`src/rtl/pwm_pkg.sv`:
```
// Shared widths, default output levels and the phase-stagger offset helper for pwm_scheduler.
package pwm_pkg;

  localparam logic ACT_STATE_DEF = 1'b1;
  localparam logic INACT_DEF     = ~ACT_STATE_DEF;

  function automatic int ff_w(input int fill_factor_max);
    return (fill_factor_max < 1) ? 1 : $clog2(fill_factor_max + 1);
  endfunction

  function automatic int ch_w(input int num_ch);
    return (num_ch <= 1) ? 1 : $clog2(num_ch);
  endfunction

  function automatic int presc_w(input int prescale);
    return (prescale <= 1) ? 1 : $clog2(prescale);
  endfunction

  // Channel i starts its period i*(MAX/NUM_CH) ticks out of phase with channel 0.
  function automatic int stagger_offset(input int idx, input int fill_factor_max, input int num_ch);
    return idx * (fill_factor_max / num_ch);
  endfunction

endpackage

```
`src/rtl/pwm_sched_slot.sv`:
```
// One PWM channel: shadow/active fill factor, pending-commit flag and registered compare output.
module pwm_sched_slot
  import pwm_pkg::*;
#(
  parameter int   FF_W            = 3,
  parameter int   FILL_FACTOR_MAX = 7,
  parameter int   OFFSET          = 0,
  parameter logic ACT_STATE       = ACT_STATE_DEF
) (
  input  logic            clk,
  input  logic            rst_n,
  input  logic            ce,
  input  logic            wr_en,
  input  logic [FF_W-1:0] wr_ff,
  input  logic            commit,
  input  logic [FF_W-1:0] cnt,
  input  logic            ch_en,
  output logic            q,
  output logic            upd_pend
);

  localparam logic [FF_W:0] OFFSET_W = (FF_W+1)'(OFFSET);
  localparam logic [FF_W:0] MAX_W    = (FF_W+1)'(FILL_FACTOR_MAX);

  logic [FF_W-1:0] shadow_q, shadow_d;
  logic [FF_W-1:0] active_q, active_d;
  logic            pend_q, pend_d;
  logic            q_q, q_d;
  logic [FF_W:0]   cnt_sum;
  logic [FF_W-1:0] cnt_i;

  // Offset is always < MAX, so a single conditional subtract is the modulo.
  assign cnt_sum = {1'b0, cnt} + OFFSET_W;
  assign cnt_i   = (cnt_sum >= MAX_W) ? FF_W'(cnt_sum - MAX_W) : cnt_sum[FF_W-1:0];

  always_comb begin
    shadow_d = shadow_q;
    active_d = active_q;
    pend_d   = pend_q;
    if (wr_en) begin
      shadow_d = wr_ff;
      pend_d   = 1'b1;
    end else if (commit && pend_q) begin
      active_d = shadow_q;
      pend_d   = 1'b0;
    end
  end

  // Disable acts at once; otherwise the output only moves while the timebase runs.
  always_comb begin
    q_d = q_q;
    if (!ch_en) begin
      q_d = ~ACT_STATE;
    end else if (ce) begin
      q_d = (cnt_i < active_q) ? ACT_STATE : ~ACT_STATE;
    end
  end

  always_ff @(posedge clk or negedge rst_n) begin
    if (!rst_n) begin
      shadow_q <= '0;
      active_q <= '0;
      pend_q   <= 1'b0;
      q_q      <= ~ACT_STATE;
    end else begin
      shadow_q <= shadow_d;
      active_q <= active_d;
      pend_q   <= pend_d;
      q_q      <= q_d;
    end
  end

  assign q        = q_q;
  assign upd_pend = pend_q;

endmodule

```
`src/rtl/pwm_scheduler.sv`:
```
// Multi-channel PWM with shared prescaler/period counter and period-boundary fill-factor commit.
// Define PWM_PHASE_STAGGER_EN to phase-shift each channel's counter by i*(MAX/NUM_CH) ticks.
module pwm_scheduler
  import pwm_pkg::*;
#(
  parameter int   NUM_CH          = 4,
  parameter int   FILL_FACTOR_MAX = 7,
  parameter int   PRESCALE        = 1,
  parameter logic ACT_STATE       = ACT_STATE_DEF,
  localparam int  CH_W            = ch_w(NUM_CH),
  localparam int  FF_W            = ff_w(FILL_FACTOR_MAX)
) (
  input  logic              CLK,
  input  logic              CLR,
  input  logic              CE,
  input  logic              WR_VALID,
  output logic              WR_READY,
  input  logic [CH_W-1:0]   WR_CH,
  input  logic [FF_W-1:0]   WR_FF,
  input  logic [NUM_CH-1:0] CH_EN,
  output logic [NUM_CH-1:0] Q,
  output logic              PERIOD_END,
  output logic [NUM_CH-1:0] UPD_PEND,
  output logic              WR_ERR
);

  localparam int              PS_W     = presc_w(PRESCALE);
  localparam logic [PS_W-1:0] PS_LAST  = PS_W'(PRESCALE - 1);
  localparam logic [FF_W-1:0] CNT_LAST = FF_W'(FILL_FACTOR_MAX - 1);
  localparam logic [FF_W:0]   FF_LIM   = (FF_W+1)'(FILL_FACTOR_MAX);

  logic [PS_W-1:0] presc_q, presc_d;
  logic [FF_W-1:0] cnt_q, cnt_d;
  logic            period_end_q, period_end_d;
  logic            wr_err_q, wr_err_d;
  logic            ready_q;
  logic            tick, wrap;
  logic            ch_ok, ff_ok, wr_fire, wr_accept;

  assign tick = CE & (presc_q == PS_LAST);
  assign wrap = tick & (cnt_q == CNT_LAST);

  // Holding off writes on the wrap cycle keeps shadow loads and commits mutually exclusive.
  assign WR_READY  = ready_q & ~wrap;
  assign wr_fire   = WR_VALID & WR_READY;
  assign ch_ok     = 32'(WR_CH) < 32'(NUM_CH);
  assign ff_ok     = {1'b0, WR_FF} <= FF_LIM;
  assign wr_accept = wr_fire & ch_ok & ff_ok;

  always_comb begin
    presc_d = presc_q;
    cnt_d   = cnt_q;
    if (CE) begin
      presc_d = tick ? '0 : presc_q + PS_W'(1);
    end
    if (tick) begin
      cnt_d = wrap ? '0 : cnt_q + FF_W'(1);
    end
    period_end_d = wrap;
    wr_err_d     = wr_fire & ~(ch_ok & ff_ok);
  end

  always_ff @(posedge CLK or negedge CLR) begin
    if (!CLR) begin
      presc_q      <= '0;
      cnt_q        <= '0;
      period_end_q <= 1'b0;
      wr_err_q     <= 1'b0;
      ready_q      <= 1'b0;
    end else begin
      presc_q      <= presc_d;
      cnt_q        <= cnt_d;
      period_end_q <= period_end_d;
      wr_err_q     <= wr_err_d;
      ready_q      <= 1'b1;
    end
  end

  assign PERIOD_END = period_end_q;
  assign WR_ERR     = wr_err_q;

  for (genvar gi = 0; gi < NUM_CH; gi++) begin : g_slot
`ifdef PWM_PHASE_STAGGER_EN
    localparam int OFFSET = stagger_offset(gi, FILL_FACTOR_MAX, NUM_CH);
`else
    localparam int OFFSET = 0;
`endif
    logic wr_en_ch;
    assign wr_en_ch = wr_accept & (WR_CH == CH_W'(gi));

    pwm_sched_slot #(
      .FF_W            (FF_W),
      .FILL_FACTOR_MAX (FILL_FACTOR_MAX),
      .OFFSET          (OFFSET),
      .ACT_STATE       (ACT_STATE)
    ) u_slot (
      .clk      (CLK),
      .rst_n    (CLR),
      .ce       (CE),
      .wr_en    (wr_en_ch),
      .wr_ff    (WR_FF),
      .commit   (wrap),
      .cnt      (cnt_q),
      .ch_en    (CH_EN[gi]),
      .q        (Q[gi]),
      .upd_pend (UPD_PEND[gi])
    );
  end

endmodule

```
`config.mk`:
```
export PLATFORM = ihp-sg13g2
export DESIGN_NAME = pwm_scheduler
export DESIGN_NICKNAME = d
export VERILOG_FILES = /design/src/rtl/pwm_pkg.sv /design/src/rtl/pwm_sched_slot.sv /design/src/rtl/pwm_scheduler.sv
export SDC_FILE = /design/constraint.sdc
export NUM_CORES = 1
export LEC_CHECK = 0
export ABC_AREA = 1
export ABC_CLOCK_PERIOD_IN_PS = 1100
export BUFFER_PORTS_ARGS = -buffer_cell sg13g2_buf_2
export CORE_ASPECT_RATIO = 1.4
export CORE_UTILIZATION = 57
export CTS_CLUSTER_DIAMETER = 60
export DETAILED_ROUTE_END_ITERATION = 8
export MAX_ROUTING_LAYER = Metal4
export PLACE_DENSITY = 0.92
export SLEW_MARGIN = 25
export SYNTH_ARGS = -nofsm -noshare
export SYNTH_HDL_FRONTEND = slang
export SYNTH_SLANG_ARGS = --single-unit
```
`constraint.sdc`:
```
create_clock -name CLK -period 1.1 [get_ports CLK]
set_input_delay 0.055 -clock CLK [delete_from_list [all_inputs] [get_ports CLK]]
set_output_delay 0.055 -clock CLK [all_outputs]
set_load 0.01 [all_outputs]
```
After elaboration in Yosys (flattened, before gate mapping)
Index checks and enable logic that the tools add are counted.
- bits in registers: 38
- word-level logic and storage cells: 86
- output and inout port bits: 11
- bitwise operators: 14
- reduce and logical (&&, ||, !) cells: 13
- add/sub/neg operators: 3
- multiplexer cells: 23
- equal/unequal tests: 8
- order comparisons: 5
- operators by type and width (cell ; count):
    $mux W1 ; 21
    $lt A3 B3 Y1 ; 4
    $and A1 B1 Y1 ; 8
    $ne A2 B2 Y1 const B ; 4
    $reduce_and A2 Y1 ; 4
    $reduce_bool A2 Y1 ; 4
    $mux W3 ; 2
    $not A1 Y1 ; 6
    $eq A2 B2 Y1 const B ; 2
    $logic_and A1 B1 Y1 ; 4
    $add A3 B1 Y3 const B ; 1
    $eq A3 B3 Y1 const B ; 1
    $ge A3 B3 Y1 const B ; 1
    $sub A3 B3 Y3 const B ; 1
    $eq A2 B1 Y1 const B ; 1
    $logic_not A2 Y1 ; 1
    $add A1 B1 Y1 const B ; 1

Longest topological paths before layout
Gate-level depths: netlist of run 1.
- depth in word-level cells: 9
- gate-level depth with buffers: 7
- depth with buffers taken out: 7

By module
From an unflattened synthesis of run 1, not the netlist that was laid out.
- cells, all modules: 211
- area, all modules: 3340.3 um^2
- by module, submodules not included (module ; area an instance (um^2) ; times used ; sequential area each (um^2) ; cells each):
    pwm_sched_slot ; 700.4 ; 4 ; 391.9 ; 44
    pwm_scheduler ; 538.8 ; 1 ; 293.9 ; 35

Worst setup path before layout of run 1
No wires, ideal clock.
- path kind: register to register
- from: reg cnt_q[2]
- to: reg g_slot[0].u_slot.active_q[0]
- stages on the path, launching flop included: 6
- arrival time: 801 ps
- setup slack: 177 ps
- period minus slack after synthesis: 923 ps
- buffers on the path: 0
- cell sequence: dfrbpq_1 -> nand2_2 -> nor3_2 -> inv_4 -> nor2_2 -> mux2_1
- cells in the longest elaborated chain, start to end: 8
- elaborated cells between the ends (all ways): 9
- ends and longest elaborated chain (element ; RTL line ; source):
    start, declared ; pwm_scheduler.sv:33 ; logic [FF_W-1:0] cnt_q, cnt_d;
    start signal, assigned ; pwm_scheduler.sv:72 ; cnt_q <= cnt_d;
    $eq A3 B3 Y1 (*) ; pwm_scheduler.sv:41 ; assign wrap = tick & (cnt_q == CNT_LAST);
    $and A1 B1 Y1 (*) ; pwm_scheduler.sv:41 ;
    net g_slot[0].u_slot.commit ; pwm_sched_slot.sv:15 ; input logic commit,
    $not A1 Y1 ; pwm_scheduler.sv:44 ; assign WR_READY = ready_q & ~wrap;
    $and A1 B1 Y1 ; pwm_scheduler.sv:44 ;
    $and A1 B1 Y1 ; pwm_scheduler.sv:45 ; assign wr_fire = WR_VALID & WR_READY;
    $and A1 B1 Y1 ; pwm_scheduler.sv:89 ; assign wr_en_ch = wr_accept & (WR_CH == CH_W'(gi));
    $not A1 Y1 (no line) ; n/a ;
    $reduce_and A2 Y1 (no line) (*) ; n/a ;
    end signal, assigned ; pwm_sched_slot.sv:67 ; active_q <= active_d;
    end, declared ; pwm_sched_slot.sv:26 ; logic [FF_W-1:0] active_q, active_d;
The timed path passes the listed nets; every way through them passes the cells marked *.
A chain may end at the register's enable or synchronous reset.

Final worst setup path of run 1
- from: in CE
- to: reg g_slot[1].u_slot.shadow_q[2]
- cells in the longest elaborated chain, start to end: 6
- ends and longest elaborated chain (element ; RTL line ; source):
    start, declared ; pwm_scheduler.sv:15 ; input logic CE,
    $and A1 B1 Y1 ; pwm_scheduler.sv:40 ; assign tick = CE & (presc_q == PS_LAST);
    $and A1 B1 Y1 ; pwm_scheduler.sv:41 ;
    net g_slot[0].u_slot.commit ; pwm_sched_slot.sv:15 ;
    $not A1 Y1 ; pwm_scheduler.sv:44 ;
    $and A1 B1 Y1 ; pwm_scheduler.sv:44 ;
    $and A1 B1 Y1 ; pwm_scheduler.sv:45 ;
    $and A1 B1 Y1 ; pwm_scheduler.sv:89 ;
    end signal, assigned ; pwm_sched_slot.sv:66 ; shadow_q <= shadow_d;
    end, declared ; pwm_sched_slot.sv:25 ; logic [FF_W-1:0] shadow_q, shadow_d;
The timed path passes the listed nets, and every way through them passes these cells.

==> results.txt, run 1 <==
----------------------------------------------------
[Run status]
  Status ... finished clean

[Finish]
  Share of cells above drive strength 1 ... 0.183
  Diodes inserted ... 0
  Number of nets in the layout ... 253
  Final Core Density ... 0.657
  Number of fillers in the final layout ... 269
  Area Growth Syn to Fin ... 11.5%

[Placement]
  Input/output buffers ... 22
  Dpl ws ... 0.0873 ns
  Final RePlAce weighted congestion ... 0.582
  Placed wire-length estimate ... 3.94 mm

[Timing]
  Clock skew ... 0.00309 ns
  Relative max-transition margin ... 0.908
  Unrepaired setup endpoints after global routing ... yes
  Final hold slack ... 0.0316 ns
  Final worst slack ... 0.0389 ns
  Final count of negative-setup-slack endpoints ... 0
  Max-slew violations ... 0
  Setup TNS Final ... 0 ns
  Transition time of the tightest slew-check pin ... 0.231 ns
  Max-fanout violation count ... 0
  Fmax ... 942 MHz
  Final critical delay including setup and external delays ... 1.06 ns
  Final count of hold timing violations ... 0
  Share of the clock period used by the worst path after layout ... 0.965

[Power and ir drop]
  Int Pwr ... 3.24 mW
  Comb pwr share ... 0.221
  VDD IR max ... 0.00659 V
  Lkg Pwr ... 139 nW
  Power Dens Cells ... 1170 nW/um^2
  Fraction of power consumed by the clock network ... 0.138
  Net switching fraction of the power ... 0.236
  Power dissipated by switching net loads ... 1.00 mW
  Sequential fraction of design power ... 0.641

[Drt]
  Total wirelength of the detailed-routed design ... 4.92 mm
  Antenna-violating nets left ... 0
  Average wire per cell in the routed design ... 20.5 um
  Number of design rule violations left after detail routing ... 0
  Pre-antenna DRT Iters ... 4
  Detailed Route Iter0 Violations ... 131
  Via count ... 1411
  Drt via density ... 5.88

[Die]
  Width of the die ... 98.8 um
  Total core area ... 5510 um^2
  Total Die Area ... 12300 um^2
  Number of top-level pins ... 24
  Count of standard-cell rows ... 23
  Tapcell Cnt ... 0
  Starting utilization of the core area ... 0.589
  Height of the chip ... 124 um

[Worst setup path]
  Most used cell, CP ... nor3_2
  Chain of cells forming the critical path ... dlygate4sd3_1 -> buf_2 -> nand2_2 -> nor3_2 -> nor3_2 -> buf_1 -> nand4_1 -> nand2_1
  Kind of start point of the critical path ... input port
  Cell family with most CP delay ... buffers and inverters
  Worst Path Required ... 1.19 ns
  Critical Setup Path Class ... in -> reg
  Endpoint class of the critical path ... flop
  Delay of the slowest cell on the worst path ... 0.36 ns
  Buffering stage count on the worst path with inverters included ... 3
  Arrival time of data at the critical path endpoint ... 1.15 ns
  Slowest stage cell, crit path ... dlygate4sd3_1
  Maximum net fanout on the critical path ... 6

[GRT]
  Number of global-route vias before repair ... 1398
  Wire length of the first global-routing pass ... 8.09 mm
  Largest net degree at the start of global routing ... 9
  Antenna violations before repair ... 0
  Total routing usage reported by global routing ... 0.0837
  Remaining global-route overflow ... 0

[Yosys]
  Multiplexer share of the synthesized area ... 0.0224
  Post-Synthesis Mean Instance Area ... 15.9 um^2
  Share of the synthesized netlist area taken by xor and xnor gates ... 0
  Cell area after synthesis ... 3240 um^2
  Part of the Yosys area used for sequential elements ... 0.574
  Combinational family with the most area after synthesis ... simple AND/OR/NAND/NOR gates
  Cell count after synthesis ... 204
  Post-synthesis compound-gate area fraction ... 0.0705
  Simple-Gate Fraction of Synth Area ... 0.252
  Yosys warnings ... 1
  Synthesized netlist net count ... 217
  Number of different library cells in the post-synthesis netlist ... 21
  Number of synthesized register bits ... 38

[Clock network]
  Clock buffers created by TritonCTS ... 9
  TritonCTS clock tree ... done
  Worst-case clock buffer depth ... 2
  Clk root buf ... buf_4
  Clock-pin slew reported for the worst setup and hold paths after clock tree synthesis ... 0.04 ns
  H-Tree Depth ... 3
  Clock latency at the later pin of the worst-skew pair ... 0.21 ns
  Clk sink count ... 38

[Run]
  Max Cap Viol ... 0

[Min path]
  Hold Path Class ... in -> reg

----------------------------------------------------
-- flip-flops by register name, summed over array words and instances (netlist names) --
| name | cells |
|---|---|
| cnt_q | 3 |
| PERIOD_END | 1 |
| g_slot.u_slot.shadow_q | 12 |
| g_slot.u_slot.upd_pend | 4 |
| g_slot.u_slot.q | 4 |
| g_slot.u_slot.active_q | 12 |
| presc_q | 1 |
| ready_q | 1 |
-- metrics by stage --
step,std cells,area [um^2],total power [mW]
final,240,3620,4.24
after global routing,240,3620,4.49
after CTS,236,3580,4.26
after detailed placement,224,3420,3.67
after global placement,224,3420,3.61
after floorplan,204,3240,3.37
-- cells in the mapped netlist --
library cell	instances	area share
dfrbpq_1	38	0.57
tielo	1	0.0022
nand2_2	2	0.0067
nand3_1	16	0.045
inv_4	1	0.0034
nand4_1	12	0.040
a21oi_2	1	0.0045
inv_2	1	0.0022
tiehi	1	0.0022
inv_1	25	0.042
nor2_2	4	0.013
nor2b_1	1	0.0028
nor2_1	8	0.018
nor3_2	2	0.010
o21ai_1	12	0.034
buf_4	1	0.0045
mux2_1	4	0.022
buf_1	11	0.025
a21oi_1	10	0.028
a221oi_1	1	0.0045
nand2_1	52	0.12
-- timing repair --
action	4_1_cts	5_1_grt
setup endpoints to repair	0	3
endpoints found under the hold margin	1	0
resized for setup	0	1
setup buffers	0	4
hold buffers	1	0
-- area by class of cell --
cell class | instances | area (um^2) | area share
flip-flops and latches | 38 | 1860 | 0.515
multi-input cells | 125 | 1120 | 0.309
repair buffers | 37 | 327 | 0.0903
inverters | 27 | 154 | 0.0426
clock buffers | 9 | 131 | 0.0361
tie cells | 2 | 14.5 | 0.00401
clock inverters | 2 | 10.9 | 0.00301
-- logic make-up (layout without fill, tap and decap cells) --
kind of cell,count (synthesis),count (layout)
mux,4,4
compound gates,24,24
simple gates,97,97
flops,38,38
other cells,2,2
buf+inv,39,75
-- placed cells by master (no fill, tap or decap), drive strengths merged --
master,netlist,routed
buf,12,45
mux2,4,4
nor2,12,12
tielo,1,1
nand3,16,16
nand2,54,54
a21oi,11,11
inv,27,29
nor3,2,2
o21ai,12,12
dlygate4sd3,0,1
a221oi,1,1
dfrbpq,38,38
nor2b,1,1
nand4,12,12
tiehi,1,1
-- metal layers --
layer | share of wire | track usage | vias up | routed length [um]
Metal3 | 0.37 | 0.0744 | 54 | 1810
Metal2 | 0.56 | 0.175 | 603 | 2760
Metal5 | 0 | - | - | 0
Metal1 | - | - | 754 | -
Metal4 | 0.071 | 0.00388 | 0 | 351
-- path summary, 6_finish.rpt --
path	start	endpoint	slack, ns	cells after the start
setup reg to reg	cnt_q[2]	g_slot[2].u_slot.active_q[0]	0.09	5
hold reg to reg	presc_q	presc_q	0.28	2
hold / removal	CH_EN[0]	g_slot[0].u_slot.q	0.03	3
min in group asynchronous	CLR	g_slot[2].u_slot.active_q[1]	0.08	1
max in group asynchronous	CLR	g_slot[1].u_slot.active_q[2]	0.72	2
setup / recovery	CE	g_slot[1].u_slot.shadow_q[2]	0.04	8
-- power by group through the flow --
stage | Combinational [mW] | Clock [mW] | Sequential (mW)
final | 0.936 | 0.587 | 2.72
after global routing | 1.07 | 0.650 | 2.76
after CTS | 0.937 | 0.599 | 2.72
after detailed placement | 0.926 | 0 | 2.74
after global placement | 0.894 | 0 | 2.72
after floorplan | 0.671 | 0 | 2.70
-- tightest hold or removal path, delay by kind of cell --
kind | cells | cell delay [ns]
buffers and inverters | 1 | 0.07
AND/OR/NAND/NOR | 2 | 0.09
Power figures use the tool's default switching activity.
==> run 2, diff against run 1 <==
Settings changed: CORE_MARGIN set to 20, CORE_UTILIZATION 57 to 58, CTS_BUF_LIST set to sg13g2_buf_8, PLACE_DENSITY 0.92 to 0.93.
==> results.txt, run 2 (same netlist as run 1, synthesis figures left out) <==
----------------------------------------------------
[Run status]
  Status ... finished clean (unchanged)

[Worst setup path]
  Maximum net fanout on the critical path ... 7 (was 6)
  Length in cells of the worst reg-to-reg path ... 6 (was 5)
  Capture instance of the worst register-to-register path ... g_slot[0].u_slot.shadow_q[0] (was g_slot[2].u_slot.active_q[0])
  Crit path from ... cnt_q[2] (was CE)
  Launching point of the worst reg2reg path ... cnt_q[2] (unchanged)
  Setup slack of the worst register-to-register path ... 0.07 ns (was 0.09 ns)
  Worst Path Required ... 1.15 ns (was 1.19 ns)
  Arrival time of data at the critical path endpoint ... 1.08 ns (was 1.15 ns)
  Critical Setup Path Class ... reg -> reg (was in -> reg)
  Kind of start point of the critical path ... flop (was input port)
  Endpoint class of the critical path ... flop (unchanged)

[Clock network]
  TritonCTS clock tree ... done (unchanged)
  H-Tree Depth ... 3 (unchanged)
  Clk sink count ... 38 (unchanged)
  Number of hold-repair buffers added at the cts stage ... 0 (was 1)
  Clock-pin slew reported for the worst setup and hold paths after clock tree synthesis ... 0.03 ns (was 0.04 ns)
  Clock buffers created by TritonCTS ... 9 (unchanged)
  Clock latency at the later pin of the worst-skew pair ... 0.17 ns (was 0.21 ns)
  Clk root buf ... buf_8 (was buf_4)
  Worst-case clock buffer depth ... 2 (unchanged)

[Timing]
  Final count of negative-setup-slack endpoints ... 0 (unchanged)
  Final count of hold timing violations ... 0 (unchanged)
  Share of the clock period used by the worst path after layout ... 0.938 (was 0.965)
  Clock skew ... 0.00420 ns (was 0.00309 ns)
  Max-slew violations ... 0 (unchanged)
  Relative max-transition margin ... 0.906 (was 0.908)
  Fmax ... 969 MHz (was 942 MHz)
  Max-fanout violation count ... 0 (unchanged)
  Final critical delay including setup and external delays ... 1.03 ns (was 1.06 ns)
  Transition time of the tightest slew-check pin ... 0.236 ns (was 0.231 ns)

[Die]
  Height of the chip ... 128 um (was 124 um)
  Count of standard-cell rows ... 22 (was 23)
  Width of the die ... 103 um (was 98.8 um)
  Number of top-level pins ... 24 (unchanged)
  Tapcell Cnt ... 0 (unchanged)
  Total Die Area ... 13300 um^2 (was 12300 um^2)
  Total core area ... 5230 um^2 (was 5510 um^2)
  Starting utilization of the core area ... 0.620 (was 0.589)

[Finish]
  Final Core Density ... 0.713 (was 0.657)
  Share of cells above drive strength 1 ... 0.206 (was 0.183)
  Area Growth Syn to Fin ... 14.9% (was 11.5%)
  Number of nets in the layout ... 256 (was 253)
  Diodes inserted ... 0 (unchanged)
  Post-route cell area ... 3730 um^2 (was 3620 um^2)
  Registers with the most flip-flops ... g_slot.u_slot.active_q: 12 flops, g_slot.u_slot.shadow_q: 12 flops (unchanged)
  Commonest non-fill, non-tap cell in the layout ... nand2_1 (unchanged)
  Number of fillers in the final layout ... 220 (was 269)
  Multi-input combinational cell area ... 1120 um^2 (unchanged)
  Most frequent cells in the layout ... 52 x nand2_1, 37 x dfrbpq_1, 27 x inv_1, 27 x buf_2, 16 x nand3_1 (was 52 x nand2_1, 38 x dfrbpq_1, 27 x inv_1, 23 x buf_2, 16 x nand3_1)
  Area occupied by registers ... 1860 um^2 (about the same)

[Drt]
  Detailed Route Iter0 Violations ... 148 (was 131)
  Pre-antenna DRT Iters ... 5 (was 4)
  Total wirelength of the detailed-routed design ... 5.54 mm (was 4.92 mm)
  Antenna-violating nets left ... 0 (unchanged)
  Via count ... 1489 (was 1411)
  Average wire per cell in the routed design ... 22.8 um (was 20.5 um)
  Number of design rule violations left after detail routing ... 0 (unchanged)
  Drt via density ... 6.13 (was 5.88)

[Power and ir drop]
  Power Dens Cells ... 1250 nW/um^2 (was 1170 nW/um^2)
  Int Pwr ... 3.56 mW (was 3.24 mW)
  Lkg Pwr ... 123 nW (was 139 nW)
  Comb pwr share ... 0.213 (was 0.221)
  Sequential fraction of design power ... 0.584 (was 0.641)
  Power dissipated by switching net loads ... 1.11 mW (was 1.00 mW)
  Net switching fraction of the power ... 0.238 (was 0.236)
  Fraction of power consumed by the clock network ... 0.203 (was 0.138)
  VDD IR max ... 0.0108 V (was 0.00659 V)

[GRT]
  Wire length of the first global-routing pass ... 8.44 mm (was 8.09 mm)
  Antenna violations before repair ... 0 (unchanged)
  Remaining global-route overflow ... 0 (unchanged)
  Largest net degree at the start of global routing ... 9 (unchanged)
  Number of global-route vias before repair ... 1345 (was 1398)
  Total routing usage reported by global routing ... 0.0866 (was 0.0837)

[Placement]
  Placed wire-length estimate ... 3.84 mm (was 3.94 mm)
  Post-placement cell area ... 3440 um^2 (was 3420 um^2)
  Final RePlAce weighted congestion ... 0.597 (was 0.582)
  Input/output buffers ... 22 (unchanged)

[Min path]
  Beginning of the worst hold path ... CE (was CH_EN[0])
  Hold Path Class ... in -> reg (unchanged)
  Hold Path Cell Cnt ... 2 (was 3)
  Hold Path End ... presc_q (was g_slot[0].u_slot.q)

[Run]
  Max Cap Viol ... 0 (unchanged)

----------------------------------------------------
==> run 2: how the worst max path moves through the flow <==
stage                                        end  slack, ns  cells past startpoint
floorplan           g_slot[0].u_slot.active_q[0]       0.18                      5
global placement    g_slot[0].u_slot.active_q[0]       0.10                      5
detailed placement  g_slot[3].u_slot.active_q[0]       0.04                      5
CTS                 g_slot[2].u_slot.active_q[0]       0.01                      5
global route        g_slot[0].u_slot.shadow_q[0]      -0.04                      7
finish              g_slot[0].u_slot.shadow_q[0]       0.07                      6
==> run 2: timing repair <==
item | CTS | global route
setup buffers | 0 | 7
setup endpoints to repair | 0 | 29
resized for setup | 0 | 2
==> run 2: power by group through the flow <==
stage	logic, mW	clock network (mW)	registers, mW
floorplan	0.671	0	2.70
global placement	0.887	0	2.71
detailed placement	0.927	0	2.73
CTS	0.959	0.958	2.72
global route	1.10	1.01	2.76
finish	0.994	0.950	2.73
==> run 2: critical path, stage by stage (launching register included) <==
cell      delay [ns]
dfrbpq_1        0.20
nand2_2         0.06
nor3_2          0.06
nor3_2          0.18
nand3_1         0.25
nand2_1         0.09
nand2_1         0.06
==> run 2: area by class of cell <==
class                           instances  share of cell area
Clock buffer                            9              0.0569
Multi-Input combinational cell        125               0.300
Clock inverter                          2             0.00292
Tie cell                                2             0.00389
Timing Repair Buffer                   40              0.0949
Sequential cell                        38               0.500
Inverter                               27              0.0414
==> run 2: stage by stage <==
step	hold slack, ns	std cells	setup TNS (ns)	total power [mW]	worst slack [ns]
after floorplan	0.111	204	0	3.37	0.177
after global placement	0.195	225	0	3.60	0.102
after detailed placement	0.195	225	0	3.66	0.0435
after CTS	0.00683	236	0	4.64	0.0120
after global routing	0.0223	243	-0.139	4.88	-0.0391
final	0.0280	243	0	4.68	0.0685
==> run 2: routing by layer <==
layer,GRT usage,wire length (um),vias to the layer above
Metal5,-,0,-
Metal4,0,147,0
Metal3,0.0790,2110,44
Metal2,0.184,3290,681
Metal1,-,-,764
==> run 3, diff against run 2 <==
Settings changed: BUFFER_PORTS_ARGS -buffer_cell sg13g2_buf_2 to -buffer_cell sg13g2_buf_4.
==> results.txt, run 3 (same netlist as run 1, synthesis figures left out) <==
----------------------------------------------------
[Clock network]
  Worst-case clock buffer depth ... 2 (unchanged)
  Clock latency at the later pin of the worst-skew pair ... 0.16 ns (was 0.17 ns)
  Clk sink count ... 38 (unchanged)
  H-Tree Depth ... 3 (unchanged)
  Clock buffers created by TritonCTS ... 9 (unchanged)
  Clk root buf ... buf_8 (unchanged)
  Number of hold-repair buffers added at the cts stage ... 0 (unchanged)
  TritonCTS clock tree ... done (unchanged)
  Clock-pin slew reported for the worst setup and hold paths after clock tree synthesis ... 0.03 ns (about the same)

[Worst setup path]
  Critical Setup Path Class ... reg -> reg (unchanged)
  Launching point of the worst reg2reg path ... presc_q (was cnt_q[2])
  Maximum net fanout on the critical path ... 6 (was 7)
  Endpoint class of the critical path ... flop (unchanged)
  Worst Path Required ... 1.14 ns (was 1.15 ns)
  Arrival time of data at the critical path endpoint ... 1.07 ns (was 1.08 ns)
  Length in cells of the worst reg-to-reg path ... 7 (was 6)
  Setup slack of the worst register-to-register path ... 0.07 ns (about the same)
  Kind of start point of the critical path ... flop (unchanged)
  Capture instance of the worst register-to-register path ... g_slot[2].u_slot.shadow_q[2] (was g_slot[0].u_slot.shadow_q[0])

[Drt]
  Average wire per cell in the routed design ... 23.4 um (was 22.8 um)
  Pre-antenna DRT Iters ... 4 (was 5)
  Drt via density ... 6.22 (was 6.13)
  Via count ... 1500 (was 1489)
  Antenna-violating nets left ... 0 (unchanged)
  Detailed Route Iter0 Violations ... 60 (was 148)
  Total wirelength of the detailed-routed design ... 5.64 mm (was 5.54 mm)
  Number of design rule violations left after detail routing ... 0 (unchanged)

[Placement]
  Input/output buffers ... 22 (unchanged)
  Post-placement cell area ... 3550 um^2 (was 3440 um^2)
  Placed wire-length estimate ... 3.88 mm (was 3.84 mm)
  Total placed cells including tap cells ... 225 (unchanged)
  Final RePlAce weighted congestion ... 0.597 (about the same)
  Dpl ws ... 0.0715 ns (was 0.0435 ns)

[Finish]
  Final Core Density ... 0.732 (was 0.713)
  Share of cells above drive strength 1 ... 0.195 (was 0.206)
  Non-filler cells, final ... 241 (was 243)
  Registers with the most flip-flops ... g_slot.u_slot.active_q: 12 flops, g_slot.u_slot.shadow_q: 12 flops (unchanged)
  Commonest non-fill, non-tap cell in the layout ... nand2_1 (unchanged)
  Area Growth Syn to Fin ... 18.1% (was 14.9%)
  Number of nets in the layout ... 254 (was 256)
  Post-route cell area ... 3830 um^2 (was 3730 um^2)
  Most frequent cells in the layout ... 51 x nand2_1, 37 x dfrbpq_1, 27 x inv_1, 24 x buf_4, 16 x nand3_1 (was 52 x nand2_1, 37 x dfrbpq_1, 27 x inv_1, 27 x buf_2, 16 x nand3_1)
  Diodes inserted ... 0 (unchanged)

[Min path]
  Beginning of the worst hold path ... CE (unchanged)
  Hold Path Cell Cnt ... 2 (unchanged)
  Hold Path Class ... in -> reg (unchanged)
  Hold Path End ... presc_q (unchanged)

[Power and ir drop]
  Comb pwr share ... 0.227 (was 0.213)
  Power Dens Cells ... 1250 nW/um^2 (about the same)
  Net switching fraction of the power ... 0.241 (was 0.238)
  VDD IR max ... 0.0177 V (was 0.0108 V)
  Int Pwr ... 3.63 mW (was 3.56 mW)
  Fraction of power consumed by the clock network ... 0.199 (was 0.203)
  Sequential fraction of design power ... 0.573 (was 0.584)
  Power, Total ... 4.78 mW (was 4.68 mW)
  Lkg Pwr ... 113 nW (was 123 nW)
  Power dissipated by switching net loads ... 1.15 mW (was 1.11 mW)

[Timing]
  Share of the clock period used by the worst path after layout ... 0.935 (was 0.938)
  Final critical delay including setup and external delays ... 1.03 ns (about the same)
  Clock skew ... 0.00226 ns (was 0.00420 ns)
  Setup TNS Final ... 0 ns (unchanged)
  Max-slew violations ... 0 (unchanged)
  Final hold slack ... 0.0342 ns (was 0.0280 ns)
  Final count of hold timing violations ... 0 (unchanged)
  Unrepaired setup endpoints after global routing ... yes
  Transition time of the tightest slew-check pin ... 0.217 ns (was 0.236 ns)
  Final count of negative-setup-slack endpoints ... 0 (unchanged)
  Final worst slack ... 0.0710 ns (was 0.0685 ns)
  Relative max-transition margin ... 0.913 (was 0.906)
  Max-fanout violation count ... 0 (unchanged)
  Fmax ... 972 MHz (was 969 MHz)

[Die]
  Height of the chip ... 128 um (unchanged)
  Starting utilization of the core area ... 0.620 (unchanged)
  Total Die Area ... 13300 um^2 (unchanged)
  Total core area ... 5230 um^2 (unchanged)
  Count of standard-cell rows ... 22 (unchanged)
  Width of the die ... 103 um (unchanged)
  Tapcell Cnt ... 0 (unchanged)
  Number of top-level pins ... 24 (unchanged)

[GRT]
  Total routing usage reported by global routing ... 0.0873 (was 0.0866)
  Wire length of the first global-routing pass ... 8.75 mm (was 8.44 mm)
  Largest net degree at the start of global routing ... 9 (unchanged)
  Antenna violations before repair ... 0 (unchanged)
  Number of global-route vias before repair ... 1465 (was 1345)
  Remaining global-route overflow ... 0 (unchanged)

[Run status]
  Status ... finished clean (unchanged)

[Run]
  Max Cap Viol ... 0 (unchanged)

----------------------------------------------------
==> run 3: what timing repair did <==
item / in CTS / in global routing
resized for setup: 0 / 3
endpoints found under the hold margin: 0 / 0
setup endpoints to repair: 0 / 21
setup buffers: 0 / 5
==> run 3: power by group through the flow <==
stage / registers, mW / clock network [mW] / logic [mW]
2_1_floorplan: 2.70 / 0 / 0.671
3_3_place_gp: 2.72 / 0 / 0.968
3_5_place_dp: 2.74 / 0 / 1.00
4_1_cts: 2.73 / 0.965 / 1.06
5_1_grt: 2.77 / 1.01 / 1.21
6_report: 2.74 / 0.951 / 1.09
==> run 3: final cells by class <==
cell class,instances,area (um^2)
timing repair buffer,38,452
clock buffer,9,212
multi-input combinational,125,1120
fill,227,1400
clock inverter,2,10.9
sequential,38,1860
inverter,27,154
tie,2,14.5
==> run 3: worst max-delay path by stage <==
| stage | startpoint | to | slack [ns] | cells past startpoint |
|---|---|---|---|---|
| final | presc_q | g_slot[2].u_slot.shadow_q[2] | 0.07 | 7 |
| after global routing | presc_q | g_slot[1].u_slot.shadow_q[1] | -0.03 | 7 |
| after CTS | cnt_q[0] | g_slot[3].u_slot.q | 0.05 | 7 |
| after detailed placement | cnt_q[2] | g_slot[1].u_slot.active_q[0] | 0.07 | 5 |
| after global placement | cnt_q[2] | g_slot[0].u_slot.active_q[0] | 0.12 | 5 |
| after floorplan | cnt_q[2] | g_slot[0].u_slot.active_q[0] | 0.18 | 5 |
==> run 3: metal layers <==
layer   share of wire  wire length, um  vias to the layer above  track usage
Metal5              0                0                        -            -
Metal4          0.072              408                        0      0.00610
Metal3           0.38             2150                       58       0.0860
Metal2           0.55             3080                      679        0.170
Metal1              -                -                      763            -
==> run 3: critical path, cell delays in order, from the launching register on <==
cell and delay [ns]:
dfrbpq_1 0.18, inv_2 0.04, nand2_2 0.04, nor3_2 0.06
nor3_2 0.20, buf_1 0.18, nand4_1 0.14, nand2_1 0.07
